File: src/rtl/divide_result_unpack_if.sv
// Bundle of the divider-result input side and the downstream fixed-point output side.
// The master drives the divider result and the downstream ready; the slave is the unpacker.
interface divide_result_unpack_if #(
  parameter int DSIZE = 24,
  parameter int FSIZE = 8
);
  logic [2*DSIZE-1:0] Q;
  logic [5:0]         EXP;
  logic               VALID;
  logic               HOLD;
  logic [DSIZE-1:0]   INT_OUT;
  logic [FSIZE-1:0]   FRAC_OUT;
  logic               SAT;
  logic               OUT_VALID;
  logic               OUT_READY;
  logic               OVERFLOW;
  logic               CLR_OVF;

  modport master (
    output Q, EXP, VALID, OUT_READY, CLR_OVF,
    input  HOLD, INT_OUT, FRAC_OUT, SAT, OUT_VALID, OVERFLOW
  );

  modport slave (
    input  Q, EXP, VALID, OUT_READY, CLR_OVF,
    output HOLD, INT_OUT, FRAC_OUT, SAT, OUT_VALID, OVERFLOW
  );
endinterface

File: src/rtl/divide_result_unpack.sv
// Captures divider Q/EXP results into a small FIFO (the divider cannot be stalled),
// converts Q / 2^EXP into a rounded, saturated fixed-point value and hands it
// downstream over valid/ready. HOLD throttles the operand source before overflow.
module divide_result_unpack #(
  parameter int DSIZE = 24,
  parameter int FSIZE = 8,
  parameter int AW    = 2
) (
  input  logic                 clock,
  input  logic                 rst,
  divide_result_unpack_if.slave bus
);
  localparam int DEPTH = 1 << AW;
  localparam int EW    = 2*DSIZE + 6;           // stored entry: {Q, EXP}
  localparam int RW    = 2*DSIZE + FSIZE + 1;   // rounded intermediate width
  localparam int CW    = RW + 64;               // headroom so a 2^(EXP-1) addend never truncates
  localparam int OW    = DSIZE + FSIZE;         // representable result width
  localparam logic [AW:0] DEPTH_C = (AW+1)'(DEPTH);
  localparam logic [AW:0] HOLD_C  = DEPTH_C - 1'b1;

  logic [EW-1:0]    mem [DEPTH];
  logic [AW-1:0]    wr_ptr_reg, rd_ptr_reg;
  logic [AW:0]      count_reg;
  logic             out_valid_reg, sat_reg, overflow_reg;
  logic [DSIZE-1:0] int_reg;
  logic [FSIZE-1:0] frac_reg;

  logic             full, empty, push, pop, drop;
  logic [EW-1:0]    head;
  logic [2*DSIZE-1:0] head_q;
  logic [5:0]       head_exp;
  logic [CW-1:0]    scaled, r_wide;
  logic             sat_next;
  logic [DSIZE-1:0] int_next;
  logic [FSIZE-1:0] frac_next;

  // Push/pop decisions; a pop frees a slot so a push into a full FIFO still succeeds.
  always_comb begin
    full  = (count_reg == DEPTH_C);
    empty = (count_reg == '0);
    pop   = !empty && (!out_valid_reg || bus.OUT_READY);
    push  = bus.VALID && (!full || pop);
    drop  = bus.VALID && full && !pop;
  end

  // FIFO storage; only the pointers need reset, stale entries are never read.
  always_ff @(posedge clock) begin
    if (push) mem[wr_ptr_reg] <= {bus.Q, bus.EXP};
  end

  // FIFO pointers and occupancy count.
  always_ff @(posedge clock or negedge rst) begin
    if (!rst) begin
      wr_ptr_reg <= '0;
      rd_ptr_reg <= '0;
      count_reg  <= '0;
    end else begin
      if (push) wr_ptr_reg <= wr_ptr_reg + 1'b1;
      if (pop)  rd_ptr_reg <= rd_ptr_reg + 1'b1;
      if (push && !pop)      count_reg <= count_reg + 1'b1;
      else if (pop && !push) count_reg <= count_reg - 1'b1;
    end
  end

  // Convert the FIFO head: round-half-up shift of Q<<FSIZE by EXP, then saturate.
  always_comb begin
    head     = mem[rd_ptr_reg];
    head_q   = head[EW-1:6];
    head_exp = head[5:0];
    scaled   = CW'(head_q) << FSIZE;
    if (head_exp == 6'd0) r_wide = scaled;
    else r_wide = (scaled + (CW'(1) << (head_exp - 6'd1))) >> head_exp;
    sat_next  = |r_wide[CW-1:OW];
    int_next  = sat_next ? '1 : r_wide[OW-1:FSIZE];
    frac_next = sat_next ? '1 : r_wide[FSIZE-1:0];
  end

  // Output register: load on pop, drain when accepted with nothing behind it.
  always_ff @(posedge clock or negedge rst) begin
    if (!rst) begin
      out_valid_reg <= 1'b0;
      sat_reg       <= 1'b0;
      int_reg       <= '0;
      frac_reg      <= '0;
    end else if (pop) begin
      out_valid_reg <= 1'b1;
      sat_reg       <= sat_next;
      int_reg       <= int_next;
      frac_reg      <= frac_next;
    end else if (bus.OUT_READY) begin
      out_valid_reg <= 1'b0;
    end
  end

  // Sticky overflow flag; a drop in the same cycle as a clear keeps it set.
  always_ff @(posedge clock or negedge rst) begin
    if (!rst)             overflow_reg <= 1'b0;
    else if (drop)        overflow_reg <= 1'b1;
    else if (bus.CLR_OVF) overflow_reg <= 1'b0;
  end

  assign bus.HOLD      = (count_reg >= HOLD_C);
  assign bus.OUT_VALID = out_valid_reg;
  assign bus.SAT       = sat_reg;
  assign bus.INT_OUT   = int_reg;
  assign bus.FRAC_OUT  = frac_reg;
  assign bus.OVERFLOW  = overflow_reg;
endmodule

File: src/flat_wrapper.sv
// flat-port wrapper written by rule: the top's interface ports become plain ports
module divide_result_unpack_flat 
#(
  parameter int DSIZE = 24,
  parameter int FSIZE = 8,
  parameter int AW    = 2
)
  (clock, rst, bus_Q, bus_EXP, bus_VALID, bus_OUT_READY, bus_CLR_OVF, bus_HOLD, bus_INT_OUT, bus_FRAC_OUT, bus_SAT, bus_OUT_VALID, bus_OVERFLOW);
  divide_result_unpack_if #(.DSIZE(DSIZE), .FSIZE(FSIZE)) bus_i ();
  input  logic clock;
  input  logic rst;
  input wire logic [$bits(bus_i.Q)-1:0] bus_Q;
  input wire logic [$bits(bus_i.EXP)-1:0] bus_EXP;
  input wire logic [$bits(bus_i.VALID)-1:0] bus_VALID;
  input wire logic [$bits(bus_i.OUT_READY)-1:0] bus_OUT_READY;
  input wire logic [$bits(bus_i.CLR_OVF)-1:0] bus_CLR_OVF;
  output wire logic [$bits(bus_i.HOLD)-1:0] bus_HOLD;
  output wire logic [$bits(bus_i.INT_OUT)-1:0] bus_INT_OUT;
  output wire logic [$bits(bus_i.FRAC_OUT)-1:0] bus_FRAC_OUT;
  output wire logic [$bits(bus_i.SAT)-1:0] bus_SAT;
  output wire logic [$bits(bus_i.OUT_VALID)-1:0] bus_OUT_VALID;
  output wire logic [$bits(bus_i.OVERFLOW)-1:0] bus_OVERFLOW;
  assign bus_i.Q = bus_Q;
  assign bus_i.EXP = bus_EXP;
  assign bus_i.VALID = bus_VALID;
  assign bus_i.OUT_READY = bus_OUT_READY;
  assign bus_i.CLR_OVF = bus_CLR_OVF;
  assign bus_HOLD = bus_i.HOLD;
  assign bus_INT_OUT = bus_i.INT_OUT;
  assign bus_FRAC_OUT = bus_i.FRAC_OUT;
  assign bus_SAT = bus_i.SAT;
  assign bus_OUT_VALID = bus_i.OUT_VALID;
  assign bus_OVERFLOW = bus_i.OVERFLOW;
  divide_result_unpack #(.DSIZE(DSIZE), .FSIZE(FSIZE), .AW(AW)) u_core (.clock(clock), .rst(rst), .bus(bus_i));
endmodule
File: config.mk
export PLATFORM = ihp-sg13g2
export DESIGN_NAME = divide_result_unpack_flat
export DESIGN_NICKNAME = d
export VERILOG_FILES = /design/src/rtl/divide_result_unpack_if.sv /design/src/rtl/divide_result_unpack.sv /design/src/flat_wrapper.sv
export SDC_FILE = /design/constraint.sdc
export NUM_CORES = 1
export LEC_CHECK = 0
export BUFFER_PORTS_ARGS = -buffer_cell sg13g2_buf_2
export CELL_PAD_IN_SITES_DETAIL_PLACEMENT = 0
export CELL_PAD_IN_SITES_GLOBAL_PLACEMENT = 2
export CORE_ASPECT_RATIO = 0.7
export CORE_UTILIZATION = 47
export CTS_BUF_LIST = sg13g2_buf_8
export CTS_CLUSTER_DIAMETER = 200
export DETAILED_ROUTE_END_ITERATION = 6
export PLACE_DENSITY_LB_ADDON = 0.1
export SYNTH_ARGS = -nofsm -noshare
export SYNTH_HDL_FRONTEND = slang
export SYNTH_SLANG_ARGS = --single-unit
File: constraint.sdc
create_clock -name clock -period 10.75 [get_ports clock]
set_clock_uncertainty 0.15 [all_clocks]
set_input_delay 1.6125 -clock clock [delete_from_list [all_inputs] [get_ports clock]]
set_output_delay 1.6125 -clock clock [all_outputs]
set_load 0.01 [all_outputs]
## Word-level counts from Yosys, hierarchy flattened

Memory sizes are Yosys's and may differ from the RTL's.
Index checks and enable logic that the tools add are counted.

| storage, ports and cells | value |
|---|---|
| logic and storage cells | 49 |
| register bits after elaboration | 42 |
| memory bits (writable) | 216 |
| memories | 1 |
| output and inout port bits | 36 |
| bits of input ports | 59 |

| cells by class | value |
|---|---|
| eq/ne operators | 1 |
| $lt $le $gt $ge | 1 |
| muxes and demuxes | 11 |
| reduce and logical (&&, ||, !) cells | 19 |
| add/subtract/negate cells | 6 |
| shift-type cells | 2 |

Memories:

| name | depth | width | read ports | clocked after memory_dff | wr ports | line | source |
|---|---|---|---|---|---|---|---|
| u_core.mem | 4 | 54 | 1 | 0 | 1 | divide_result_unpack.sv:21 | `logic [EW-1:0] mem [DEPTH];` |

Operator list:

| operator | number |
|---|---|
| 56-bit by 121-bit adder with 121-bit output | 1 |
| 121-bit two-way mux | 1 |
| 1-bit by 6-bit left shift with 121-bit output, first input constant | 1 |
| 121-bit by 6-bit right shift with 121-bit output | 1 |
| 89-bit OR reduction | 1 |
| 24-bit two-way mux | 1 |
| 8-bit two-way mux | 1 |
| 1-bit logical AND | 6 |
| 6-bit zero test | 1 |
| 1-bit two-way mux | 6 |
| 3-bit two-way mux | 2 |
| 2-bit nonzero test | 3 |
| 6-bit by 1-bit subtractor with 6-bit output, second input constant | 1 |
| 1-bit zero test | 5 |
| 2-bit by 1-bit adder with 2-bit output, second input constant | 2 |
| 3-bit by 1-bit adder with 3-bit output, second input constant | 1 |
| 3-bit == test, second input constant | 1 |
| 3-bit by 2-bit greater-or-equal comparator with 1-bit output, second input constant | 1 |
| 3-bit zero test | 1 |
| 3-bit by 1-bit subtractor with 3-bit output, second input constant | 1 |
| 1-bit logical OR | 2 |

## Depth between registers and ports, before layout

Gate-level depths: netlist of run 1.

| logic depth | value |
|---|---|
| depth in word-level cells | 9 |
| gate-level depth with buffers | 31 |
| gate-level depth less buffers | 17 |

## Least setup slack after synthesis of run 1

No wires, ideal clock.

| timing | value |
|---|---|
| path kind | flip-flop to flip-flop |
| from | register u_core.rd_ptr_reg[0] |
| to | register u_core.frac_reg[6] (netlist: u_core.bus.FRAC_OUT[6]) |
| cell stages (with the launch flop) | 29 |
| buffers on the path | 11 |
| setup time | 0.139 ns |
| slack | 7.090 ns |
| period minus slack after synthesis | 3.660 ns |
| data arrival time | 3.371 ns |
| data required time | 10.461 ns |
| cell sequence | dfrbpq_1 buf_8 buf_16 mux4_1 buf_8 nor2b_1 buf_4 nand3_1 xor2_1 buf_2 a21oi_1 buf_4 a221oi_1 buf_4 o21ai_1 buf_4 a221oi_1 buf_8 xnor2_1 a221oi_1 and3_2 mux2_2 a221oi_1 nand4_1 or4_1 buf_4 nor3_2 buf_8 a221oi_1 |

| between the ends | value |
|---|---|
| cells in the longest elaborated chain, start to end | 8 |
| elaborated cells on any way between the ends | 9 |
| those cells by class | 2 x add/sub; 2 x shift; 2 x mux; 2 x reduce/logical; 1 x memory |

Ends and longest elaborated chain:

| item | line | source |
|---|---|---|
| start, declared | divide_result_unpack.sv:22 | `logic [AW-1:0] wr_ptr_reg, rd_ptr_reg;` |
| start signal, assigned | divide_result_unpack.sv:59 | `if (pop) rd_ptr_reg <= rd_ptr_reg + 1'b1;` |
| memory read 4 x 54 bit (*) | n/a |  |
| 6-bit by 1-bit subtractor with 6-bit output | divide_result_unpack.sv:72 | `else r_wide = (scaled + (CW'(1) << (head_exp - 6'd1))) >> head_exp;` |
| 1-bit by 6-bit left shift with 121-bit output | divide_result_unpack.sv:72 |  |
| 56-bit by 121-bit adder with 121-bit output | divide_result_unpack.sv:72 |  |
| 121-bit by 6-bit right shift with 121-bit output | divide_result_unpack.sv:72 |  |
| 121-bit two-way mux (*) | divide_result_unpack.sv:71 | `if (head_exp == 6'd0) r_wide = scaled;` |
| 89-bit OR reduction | divide_result_unpack.sv:73 | `sat_next = \|r_wide[CW-1:OW];` |
| 8-bit two-way mux (*) | divide_result_unpack.sv:75 | `frac_next = sat_next ? '1 : r_wide[FSIZE-1:0];` |
| end signal, assigned | divide_result_unpack.sv:89 | `frac_reg <= frac_next;` |
| end, declared | divide_result_unpack.sv:26 | `logic [FSIZE-1:0] frac_reg;` |

Mark *: on every way between the ends. The rest lies on a longest branch, timed or not.
A chain may end at the register's enable or synchronous reset.

## Worst setup path in the final report of run 1

| timing | value |
|---|---|
| from | register u_core.rd_ptr_reg[0] |
| to | register u_core.int_reg[22] (netlist: u_core.bus.INT_OUT[22]) |

| between the ends | value |
|---|---|
| cells in the longest elaborated chain, start to end | 8 |
| elaborated cells on any way between the ends | 9 |
| those cells by class | 2 x add/sub; 2 x shift; 2 x mux; 2 x reduce/logical; 1 x memory |

Ends and longest elaborated chain:

| item | line | source |
|---|---|---|
| memory read 4 x 54 bit (*) | n/a |  |
| 6-bit by 1-bit subtractor with 6-bit output | divide_result_unpack.sv:72 |  |
| 1-bit by 6-bit left shift with 121-bit output | divide_result_unpack.sv:72 |  |
| 56-bit by 121-bit adder with 121-bit output | divide_result_unpack.sv:72 |  |
| 121-bit by 6-bit right shift with 121-bit output | divide_result_unpack.sv:72 |  |
| 121-bit two-way mux (*) | divide_result_unpack.sv:71 |  |
| 89-bit OR reduction | divide_result_unpack.sv:73 |  |
| 24-bit two-way mux (*) | divide_result_unpack.sv:74 | `int_next = sat_next ? '1 : r_wide[OW-1:FSIZE];` |
| end signal, assigned | divide_result_unpack.sv:88 | `int_reg <= int_next;` |
| end, declared | divide_result_unpack.sv:25 | `logic [DSIZE-1:0] int_reg;` |

Marks and branches as above.

==> summary.md, run 1 <==
| Metric | Value |
|---|---|
| Status | `complete, no violations` |
| Routed WL | `107.6 mm` |
| All-Layer GR Usage | `12.98%` |
| Total I/O pin count | `95` |
| Die width | `382.2 microns` |
| Worst-margin pin slew | `0.9524 ns` |
| Vertical die dimension | `278.0 microns` |
| Final Wtd Congestion | `0.5814` |
| Crit path largest cell delay | `0.57 ns` |
| Final setup TNS | `0 ns` |
| Largest reg by FF count | `u_core.mem` |
| Hold-fix buffers, CTS | `0` |
| DRT iter0 DRCs | `1,301` |
| Postcts setup bufs | `0` |
| Cell Rows | `63` |
| Yosys reg bits | `258` |
| Layout Nets | `2,874` |
| Slew margin rel. | `62.02%` |
| Setup Viol. Count Final | `0` |
| Initial antenna violation count | `0` |
| Slowest-stage cell, CP | `a221oi_1` |
| Root buffer cell | `buf_8` |
| Crit path launch | `u_core.rd_ptr_reg[0]$_DFFE_PN0P_` |
| Clk slew on worst S/H paths | `0.03 ns` |
| Max Clk Rate | `134.7 MHz` |
| IO buf count | `94` |
| Number of flip-flops in the largest register | `216` |
| Synth top area share | `31.88%` |
| WL/cell | `38.15 microns` |
| CP Depth | `26` |
| Crit-path max FO | `8` |
| Critical path launch point type | `flip-flop` |
| RR Startpoint | `u_core.rd_ptr_reg[0]$_DFFE_PN0P_` |
| Setup CP Type | `reg -> reg` |
| RSZ-0062 raised after global routing | `no` |
| Final worst path period need | `7.424 ns` |
| Hold crit path type | `reg -> reg` |
| TAP cells | `0` |
| Cells after Synth | `2,554` |
| Hold Startpoint | `u_core.bus.FRAC_OUT[1]$_DFFE_PN0P_` |
| Top FF cell, synth | `dfrbpq_1` |
| Critical Path RT | `10.77 ns` |
| Diodes inserted | `0` |
| Drt drc | `0` |
| Share of synthesized area occupied by flip-flops and latches | `31.88%` |
| Number of global-route vias before repair | `20,660` |
| Synth Cell Area | `39,650 sq um` |
| PostCTS Resize Cnt | `0` |
| Area contributors post-synth | `dfrbpq_1 32%, mux2_1 12%, mux4_1 7.5%, o21ai_1 4.8%, a21oi_1 3.6%` |
| Pre-antenna DRT Iters | `5` |
| Die footprint | `106,300 sq um` |
| ANT nets after route | `0` |
| Inserted Clock Buffers | `42` |
| Critical path's most frequent cell | `buf_1` |
| Max-slew violations | `0` |
| Maxcap violations | `0` |
| Layout cell share with drive strength beyond 1 | `6.556%` |
| H-tree levels | `3` |
| Starting Density | `48.05%` |
| Total global routing overflow | `0` |
| Worst hold path depth | `2` |
| CTS sink cnt | `258` |
| Fillers | `4,865` |
| Max-fanout violation count | `0` |
| First-pass GRT wire length | `158.7 mm` |
| Worst skew pair latency | `0.31 ns` |
| Crit-path leading delay family | `buffers and inverters` |
| Post-DP HPWL | `87.85 mm` |
| CTS tree | `built` |
| Unique cell type count in the Yosys netlist | `43` |
| Synth-to-Final Area Change | `4.274%` |
| Crit path DAT | `7.44 ns` |
| Vias post-DR | `19,920` |
| Vias/cell | `7.059` |
| Core ar. | `82,530 sq um` |
| Warnings from Yosys | `1` |
| Critical path endpoint category | `flip-flop` |
| Bufs and invs on worst path | `9` |
| Worst r2r path cells | `26` |
| Syn avg cell area | `15.53 sq um` |
| Post-synth top area cell | `dfrbpq_1` |
| Max clock buf depth | `3` |
| Final worst-path cycle share | `69.06%` |
| Largest net degree at the start of global routing | `9` |
| Final hold vios | `0` |
-- kinds of logic after synthesis --
kind of cell    synth area share (%)
mux                            19.53
other cells                  0.01830
buf+inv                        10.17
xor+xnor                       3.002
simple gates                   21.45
compound gates                 13.95
flops                          31.88
-- through the flow --
step,setup WS [ns],utilization (%),std cells,area (sq um),hold slack [ns]
2_1_floorplan,7.090,-,2769,41210,0.1372
3_3_place_gp,3.751,48.68,2771,40180,0.1286
3_5_place_dp,3.513,48.68,2771,40180,0.1297
4_1_cts,3.499,50.10,2822,41350,0.1405
5_1_grt,2.964,50.10,2822,41350,0.1606
6_report,3.326,50.10,2822,41350,0.1362
-- synth_stat cells (11+ instances only) --
library cell,instances
mux2_1,262
dfrbpq_1,258
o21ai_1,210
nand2_1,190
buf_1,178
nor2_1,178
a21oi_1,158
nand3_1,91
mux4_1,78
a221oi_1,71
nor3_1,71
and2_1,70
buf_2,70
xnor2_1,65
inv_1,59
nand4_1,54
buf_4,52
nand2b_1,52
nor4_1,50
a21o_1,47
a22oi_1,44
or2_1,40
buf_8,37
nor2b_1,28
and3_1,21
and4_1,18
xor2_1,17
nand3b_1,16
or3_1,13
or4_1,11
-- metal layers --
metal	GRT usage, %	vias to the layer above	share of wire, %	wire [microns]
Metal1	-	9688	-	-
Metal2	27.42	9534	44	47810
Metal3	23.96	649	51	54980
Metal4	0.4768	49	3.7	4014
Metal5	0.2672	-	0.78	843
-- final timing paths --
check	slack, ns	endpoint
setup / recovery	3.33	u_core.bus.INT_OUT[22]$_DFFE_PN0P_
hold reg to reg	0.14	u_core.bus.FRAC_OUT[1]$_DFFE_PN0P_
setup reg to reg	3.33	u_core.bus.INT_OUT[22]$_DFFE_PN0P_
max in group asynchronous	8.33	u_core.bus.INT_OUT[15]$_DFFE_PN0P_
hold / removal	0.14	u_core.bus.FRAC_OUT[1]$_DFFE_PN0P_
min in group asynchronous	1.57	u_core.count_reg[1]$_DFFE_PN0P_
-- tightest hold or removal path, stage by stage (launching register included) --
cell,delay [ns]
dfrbpq_1,0.18
nand2_1,0.04
o21ai_1,0.04
-- layout make-up --
class / instances / area (sq um) / share of cell area (%)
clock buffers: 49 / 1156 / 2.795
repair buffers: 342 / 2653 / 6.415
clock inverters: 2 / 16.33 / 0.03949
flip-flops and latches: 258 / 12640 / 30.57
multi-input cells: 1893 / 22970 / 55.56
tie cells: 216 / 1568 / 3.791
inverters: 62 / 342.9 / 0.8293
-- cell usage in the layout, fill, tap and decap left out, types with 52 or more instances in the layout --
cell type,netlist,layout
and2_1,70,70
nand2_1,190,190
nand2b_1,52,52
nand4_1,54,54
xnor2_1,65,65
o21ai_1,210,210
nor2_1,178,178
a21oi_1,158,158
buf_2,70,94
nor3_1,71,71
dfrbpq_1,258,258
nand3_1,91,91
mux2_1,262,262
mux4_1,78,78
a221oi_1,71,71
tiehi,1,216
inv_1,59,60
buf_1,178,248
Power of run 1 is left out: the tool's default activity adds up to more than one toggle a clock period on the data nets, which glitch-free logic cannot reach.
==> run 2, diff against run 1 <==
CORE_UTILIZATION = 43   (was 47)
clock period = 7.3 ns   (was 10.75 ns; I/O delays follow)
==> summary.md, run 2 (synthesis results as in run 1) <==
| Metric | Value |
|---|---|
| Layout Nets | `2,874 (unchanged)` |
| Final worst-path cycle share | `86.10% (+17 points)` |
| Largest reg by FF count | `u_core.mem` |
| Critical-path cell list | `buf_1, mux4_1, nor2b_2, buf_1, buf_1, nand3_1, xor2_1, nor2_1, a221oi_1, o21ai_1, a221oi_1, buf_1, mux2_1, and2_1, a22oi_1, mux4_1, or2_1, nand3_1, or4_1, nor2_2, buf_1, buf_1, a21oi_1` |
| Routed WL | `111.7 mm (+3.8%)` |
| Fillers | `5,528 (+14%)` |
| Total I/O pin count | `95 (unchanged)` |
| Max-slew violations | `0 (unchanged)` |
| Hold-fix buffers, CTS | `0 (unchanged)` |
| Metal3 usage | `23.41% (-0.56 points)` |
| H-tree levels | `3 (unchanged)` |
| Setup Viol. Count Final | `0 (unchanged)` |
| Die footprint | `115,000 sq um (+8.3%)` |
| Crit-path max FO | `8 (unchanged)` |
| Clk slew on worst S/H paths | `0.03 ns (about the same)` |
| Metal2 GRT Util | `25.58% (-1.8 points)` |
| Status | `complete, no violations` |
| Layout cell share with drive strength beyond 1 | `6.556% (unchanged)` |
| Design area | `41,350 sq um (unchanged)` |
| Slowest-stage cell, CP | `a221oi_1` |
| Starting Density | `43.86% (-4.2 points)` |
| Setup CP Type | `reg -> reg` |
| Post-DP HPWL | `91.69 mm (+4.4%)` |
| First-pass GRT wire length | `162.5 mm (+2.4%)` |
| Post-place instance area | `40,180 sq um (unchanged)` |
| Worst hold slack | `0.1368 ns (+0.0006010 ns)` |
| Initial antenna violation count | `0 (unchanged)` |
| Hold crit path type | `reg -> reg` |
| Postcts setup bufs | `0 (unchanged)` |
| Inserted Clock Buffers | `42 (unchanged)` |
| Final Wtd Congestion | `0.5478 (-5.8%)` |
| Number of global-route vias before repair | `20,700 (+0.21%)` |
| DRT iter0 DRCs | `1,375 (+5.7%)` |
| Worst-margin pin slew | `0.8108 ns (-0.1416 ns)` |
| Commonest cells after routing, fill and taps aside | `262 x mux2_1, 258 x dfrbpq_1, 248 x buf_1` |
| Maxcap violations | `0 (unchanged)` |
| Vertical die dimension | `289.1 microns (+4.0%)` |
| Synth-to-Final Area Change | `4.274% (unchanged)` |
| Pre-antenna DRT Iters | `4 (-1)` |
| GRT Metal4 Usage | `0.4380% (-0.039 points)` |
| Root buffer cell | `buf_8` |
| CTS sink cnt | `258 (unchanged)` |
| Largest net degree at the start of global routing | `9 (unchanged)` |
| Crit-path leading delay family | `compound AO/OA/AOI/OAI gates` |
| Critical path launch point type | `flip-flop` |
| Crit path DAT | `6.32 ns (-1.12 ns)` |
| Vias post-DR | `20,130 (+1.0%)` |
| Die width | `398.0 microns (+4.1%)` |
| Final worst path period need | `6.285 ns (-1.139 ns)` |
| TAP cells | `0 (unchanged)` |
| Core ar. | `90,410 sq um (+9.6%)` |
| Crit path largest cell delay | `0.59 ns (+0.02 ns)` |
| Critical path endpoint category | `flip-flop` |
| Worst skew pair latency | `0.32 ns (about the same)` |
| Diodes inserted | `0 (unchanged)` |
| Cell Rows | `66 (+4.8%)` |
| Number of flip-flops in the largest register | `216 (unchanged)` |
| Critical path's most frequent cell | `buf_1` |
| Final setup TNS | `0 ns (unchanged)` |
| Final hold vios | `0 (unchanged)` |
| Busiest grt layer | `Metal2` |
| Bufs and invs on worst path | `6 (-3)` |
| Drt drc | `0 (unchanged)` |
| IO buf count | `94 (unchanged)` |
| Max-fanout violation count | `0 (unchanged)` |
| RSZ-0062 raised after global routing | `no` |
| ANT nets after route | `0 (unchanged)` |
| All-Layer GR Usage | `12.37% (-0.61 points)` |
| PostCTS Resize Cnt | `0 (unchanged)` |
| Leading cell type in the layout, fill and taps excluded | `mux2_1` |
| WL/cell | `39.60 microns (+3.8%)` |
| Critical Path RT | `7.33 ns (-3.44 ns)` |
| CTS tree | `built` |
| Vias/cell | `7.132 (+1.0%)` |
| Max clock buf depth | `3 (unchanged)` |
| Max Clk Rate | `159.1 MHz (+18%)` |
| Slew margin rel. | `67.66% (+5.6 points)` |
| Total global routing overflow | `0 (unchanged)` |
run 2: cell counts in the layout (fill, tap and decap cells not counted):
No cell type changed its count.
run 2: final cells by class:
type	instances	area, sq um	area share (%)
multi-input cells	1893	22970	55.56
flip-flops and latches	258	12640	30.57
repair buffers	342	2653	6.415
tie cells	216	1568	3.791
clock buffers	49	1156	2.795
inverters	62	342.9	0.8293
clock inverters	2	16.33	0.03949
run 2: final timing paths:
| check | slack [ns] | to | from | cells after the start |
|---|---|---|---|---|
| worst max register to register | 1.01 | u_core.bus.INT_OUT[23]$_DFFE_PN0P_ | u_core.rd_ptr_reg[0]$_DFFE_PN0P_ | 23 |
| max in group asynchronous | 5.30 | u_core.bus.INT_OUT[15]$_DFFE_PN0P_ | rst | 4 |
| min in group asynchronous | 0.82 | u_core.count_reg[2]$_DFFE_PN0P_ | rst | 1 |
| worst min register to register | 0.14 | u_core.bus.INT_OUT[17]$_DFFE_PN0P_ | u_core.bus.INT_OUT[17]$_DFFE_PN0P_ | 2 |
| worst max-delay path | 1.01 | u_core.bus.INT_OUT[23]$_DFFE_PN0P_ | u_core.rd_ptr_reg[0]$_DFFE_PN0P_ | 23 |
| worst min-delay path | 0.14 | u_core.bus.INT_OUT[17]$_DFFE_PN0P_ | u_core.bus.INT_OUT[17]$_DFFE_PN0P_ | 2 |
run 2: metal layers:
layer   vias to the layer above  routed length [microns]  part of all wire (%)
Metal3                      702                    58470                    52
Metal5                        -                      419                  0.37
Metal4                       29                     4694                   4.2
Metal1                     9691                        -                     -
Metal2                     9705                    48150                    43
run 2: tightest hold or removal path, delay by kind of cell, from the launching register on:
kind	cells	cell delay [ns]
compound gates	1	0.04
simple gates	1	0.04
flops	1	0.18
run 2: metrics by stage:
step	setup slack [ns]	cells	util (%)
finish	1.015	2822	45.73
global route	0.6866	2822	45.73
CTS	1.214	2822	45.73
floorplan	3.640	2769	-
detailed placement	1.259	2771	44.44
global placement	1.332	2771	44.44
Power of run 2 is left out for the same reason.
==> run 3, diff against run 2 <==
REMOVE_ABC_BUFFERS = 1   (was not set)
==> summary.md, run 3 (synthesis results as in run 1) <==
| Metric | Value |
|---|---|
| Critical path's most frequent cell | `buf_1` |
| Largest net degree at the start of global routing | `9 (unchanged)` |
| Bufs and invs on worst path | `6 (unchanged)` |
| Crit-path max FO | `8 (unchanged)` |
| PostCTS Resize Cnt | `0 (unchanged)` |
| CP Depth | `23 (unchanged)` |
| Final Wtd Congestion | `0.5667 (+3.5%)` |
| Root buffer cell | `buf_8` |
| Synth-to-Final Area Change | `4.383%` |
| Non-filler cells, final | `2,826 (+0.14%)` |
| RSZ-0062 raised after global routing | `no` |
| Final worst-path cycle share | `84.95% (-1.1 points)` |
| Pre-antenna DRT Iters | `5 (+1)` |
| Slew margin rel. | `54.31% (-13 points)` |
| All-Layer GR Usage | `12.04% (-0.33 points)` |
| Diodes inserted | `0 (unchanged)` |
| Slowest-stage cell, CP | `nor2_1` |
| Busiest grt layer | `Metal2` |
| Hold-fix buffers, CTS | `0 (unchanged)` |
| Placed Cells | `2,776 (+0.18%)` |
| Worst skew pair latency | `0.32 ns (about the same)` |
| WL/cell | `38.49 microns (-2.8%)` |
| Layout cell share with drive strength beyond 1 | `6.653% (+0.097 points)` |
| Total I/O pin count | `95 (unchanged)` |
| Critical-path cell list | `buf_1, mux4_1, nor2_1, buf_2, buf_1, and4_1, a21o_2, nand4_1, a221oi_1, buf_1, o21ai_1, buf_1, and4_1, or2_1, a221oi_1, a21oi_2, mux2_1, a221oi_1, nand4_1, or4_1, nor3_2, buf_1, a221oi_1` |
| Setup Viol. Count Final | `0 (unchanged)` |
| CTS sink cnt | `258 (unchanged)` |
| DRT iter0 DRCs | `1,289 (-6.3%)` |
| Metal3 usage | `22.58% (-0.83 points)` |
| Max-slew violations | `0 (unchanged)` |
| IO buf count | `94 (unchanged)` |
| Crit path DAT | `6.23 ns (-0.09 ns)` |
| Routed WL | `108.8 mm (-2.7%)` |
| Worst r2r path cells | `23 (unchanged)` |
| Hold crit path type | `reg -> reg` |
| Leading cell type in the layout, fill and taps excluded | `mux2_1` |
| Worst hold slack | `0.1387 ns (+0.001905 ns)` |
| Fillers | `5,494 (-0.62%)` |
| Post-DP HPWL | `88.86 mm (-3.1%)` |
| Critical Path RT | `7.32 ns (about the same)` |
| Metal2 GRT Util | `25.17% (-0.41 points)` |
| First-pass GRT wire length | `159.3 mm (-2.0%)` |
| Cell Rows | `66 (unchanged)` |
| Number of flip-flops in the largest register | `216 (unchanged)` |
| Critical path endpoint category | `flip-flop` |
| Vias post-DR | `19,990 (-0.69%)` |
| CTS tree | `built` |
| Core ar. | `90,410 sq um (unchanged)` |
| Commonest cells after routing, fill and taps aside | `262 x mux2_1, 258 x dfrbpq_1, 250 x buf_1` |
| Register area | `12,640 sq um (unchanged)` |
| Total global routing overflow | `0 (unchanged)` |
| Status | `complete, no violations` |
| Max clock buf depth | `3 (unchanged)` |
| Number of global-route vias before repair | `20,610 (-0.43%)` |
| Setup CP Type | `reg -> reg` |
| Final worst path period need | `6.202 ns (-0.08355 ns)` |
| H-tree levels | `3 (unchanged)` |
| Die footprint | `115,000 sq um (unchanged)` |
| Starting Density | `43.86% (unchanged)` |
| Critical path launch point type | `flip-flop` |
| Drt drc | `0 (unchanged)` |
| Worst-margin pin slew | `1.146 ns (+0.3349 ns)` |
| TAP cells | `0 (unchanged)` |
| Vias/cell | `7.073 (-0.83%)` |
| Final hold vios | `0 (unchanged)` |
| Max Clk Rate | `161.2 MHz (+1.3%)` |
| Layout Nets | `2,879 (+0.17%)` |
| Die width | `398.0 microns (unchanged)` |
| Crit-path leading delay family | `simple AND/OR/NAND/NOR gates` |
| ANT nets after route | `0 (unchanged)` |
| Vertical die dimension | `289.1 microns (unchanged)` |
| Initial antenna violation count | `0 (unchanged)` |
| Largest reg by FF count | `u_core.mem` |
| Footprint of the multi-input gates | `22,970 sq um (unchanged)` |
| Crit path largest cell delay | `0.49 ns (-0.10 ns)` |
| GRT Metal4 Usage | `0.3102% (-0.13 points)` |
| Clk slew on worst S/H paths | `0.04 ns (about the same)` |
| Inserted Clock Buffers | `42 (unchanged)` |
| Postcts setup bufs | `0 (unchanged)` |
| Worst hold path depth | `2 (unchanged)` |
| Post-layout util | `45.78% (+0.048 points)` |
| Maxcap violations | `0 (unchanged)` |
| Max-fanout violation count | `0 (unchanged)` |
[run 3: cell types whose count changed in the layout (fill, tap and decap cells not counted)]
cell   delta
inv_4     -1
inv_8     +1
buf_2     +3
inv_1     -1
buf_1     +2
[run 3: final timing paths]
| check | from | to | slack (ns) |
|---|---|---|---|
| worst max-delay path | u_core.rd_ptr_reg[0]$_DFFE_PN0P_ | u_core.bus.INT_OUT[5]$_DFFE_PN0P_ | 1.10 |
| worst min-delay path | u_core.bus.INT_OUT[21]$_DFFE_PN0P_ | u_core.bus.INT_OUT[21]$_DFFE_PN0P_ | 0.14 |
| worst max register to register | u_core.rd_ptr_reg[0]$_DFFE_PN0P_ | u_core.bus.INT_OUT[5]$_DFFE_PN0P_ | 1.10 |
| worst min register to register | u_core.bus.INT_OUT[21]$_DFFE_PN0P_ | u_core.bus.INT_OUT[21]$_DFFE_PN0P_ | 0.14 |
| max in group asynchronous | rst | u_core.bus.INT_OUT[21]$_DFFE_PN0P_ | 5.25 |
| min in group asynchronous | rst | u_core.count_reg[1]$_DFFE_PN0P_ | 0.87 |
[run 3: stage by stage]
step                TNS, ns  worst slack [ns]  area (sq um)
global placement          0             1.357         40220
finish                    0             1.098         41390
floorplan            -7.065           -0.2980         37520
detailed placement        0             1.281         40220
CTS                       0             1.230         41390
global route              0            0.7424         41390
[run 3: final cells by class]
class / count / share of cell area (%)
tie: 216 / 3.787
multi-input combinational: 1893 / 55.50
sequential: 258 / 30.54
timing repair buffer: 347 / 6.509
inverter: 62 / 0.8285
clock inverter: 1 / 0.04383
clock buffer: 49 / 2.792
[run 3: metal layers]
layer	up-vias	routed length [microns]	part of all wire, %
Metal3	631	55460	51
Metal2	9617	48330	44
Metal1	9708	-	-
Metal5	-	695	0.64
Metal4	33	4284	3.9
[run 3: worst reg2reg max path, delay by kind of cell, from the launching register on]
family	cells	stage delay (ns)
buffers and inverters	6	1.51
multiplexers	2	0.63
AO/OA/AOI/OAI	7	1.47
flip-flops	1	0.30
AND/OR/NAND/NOR	8	2.01
Power of run 3 is left out for the same reason.
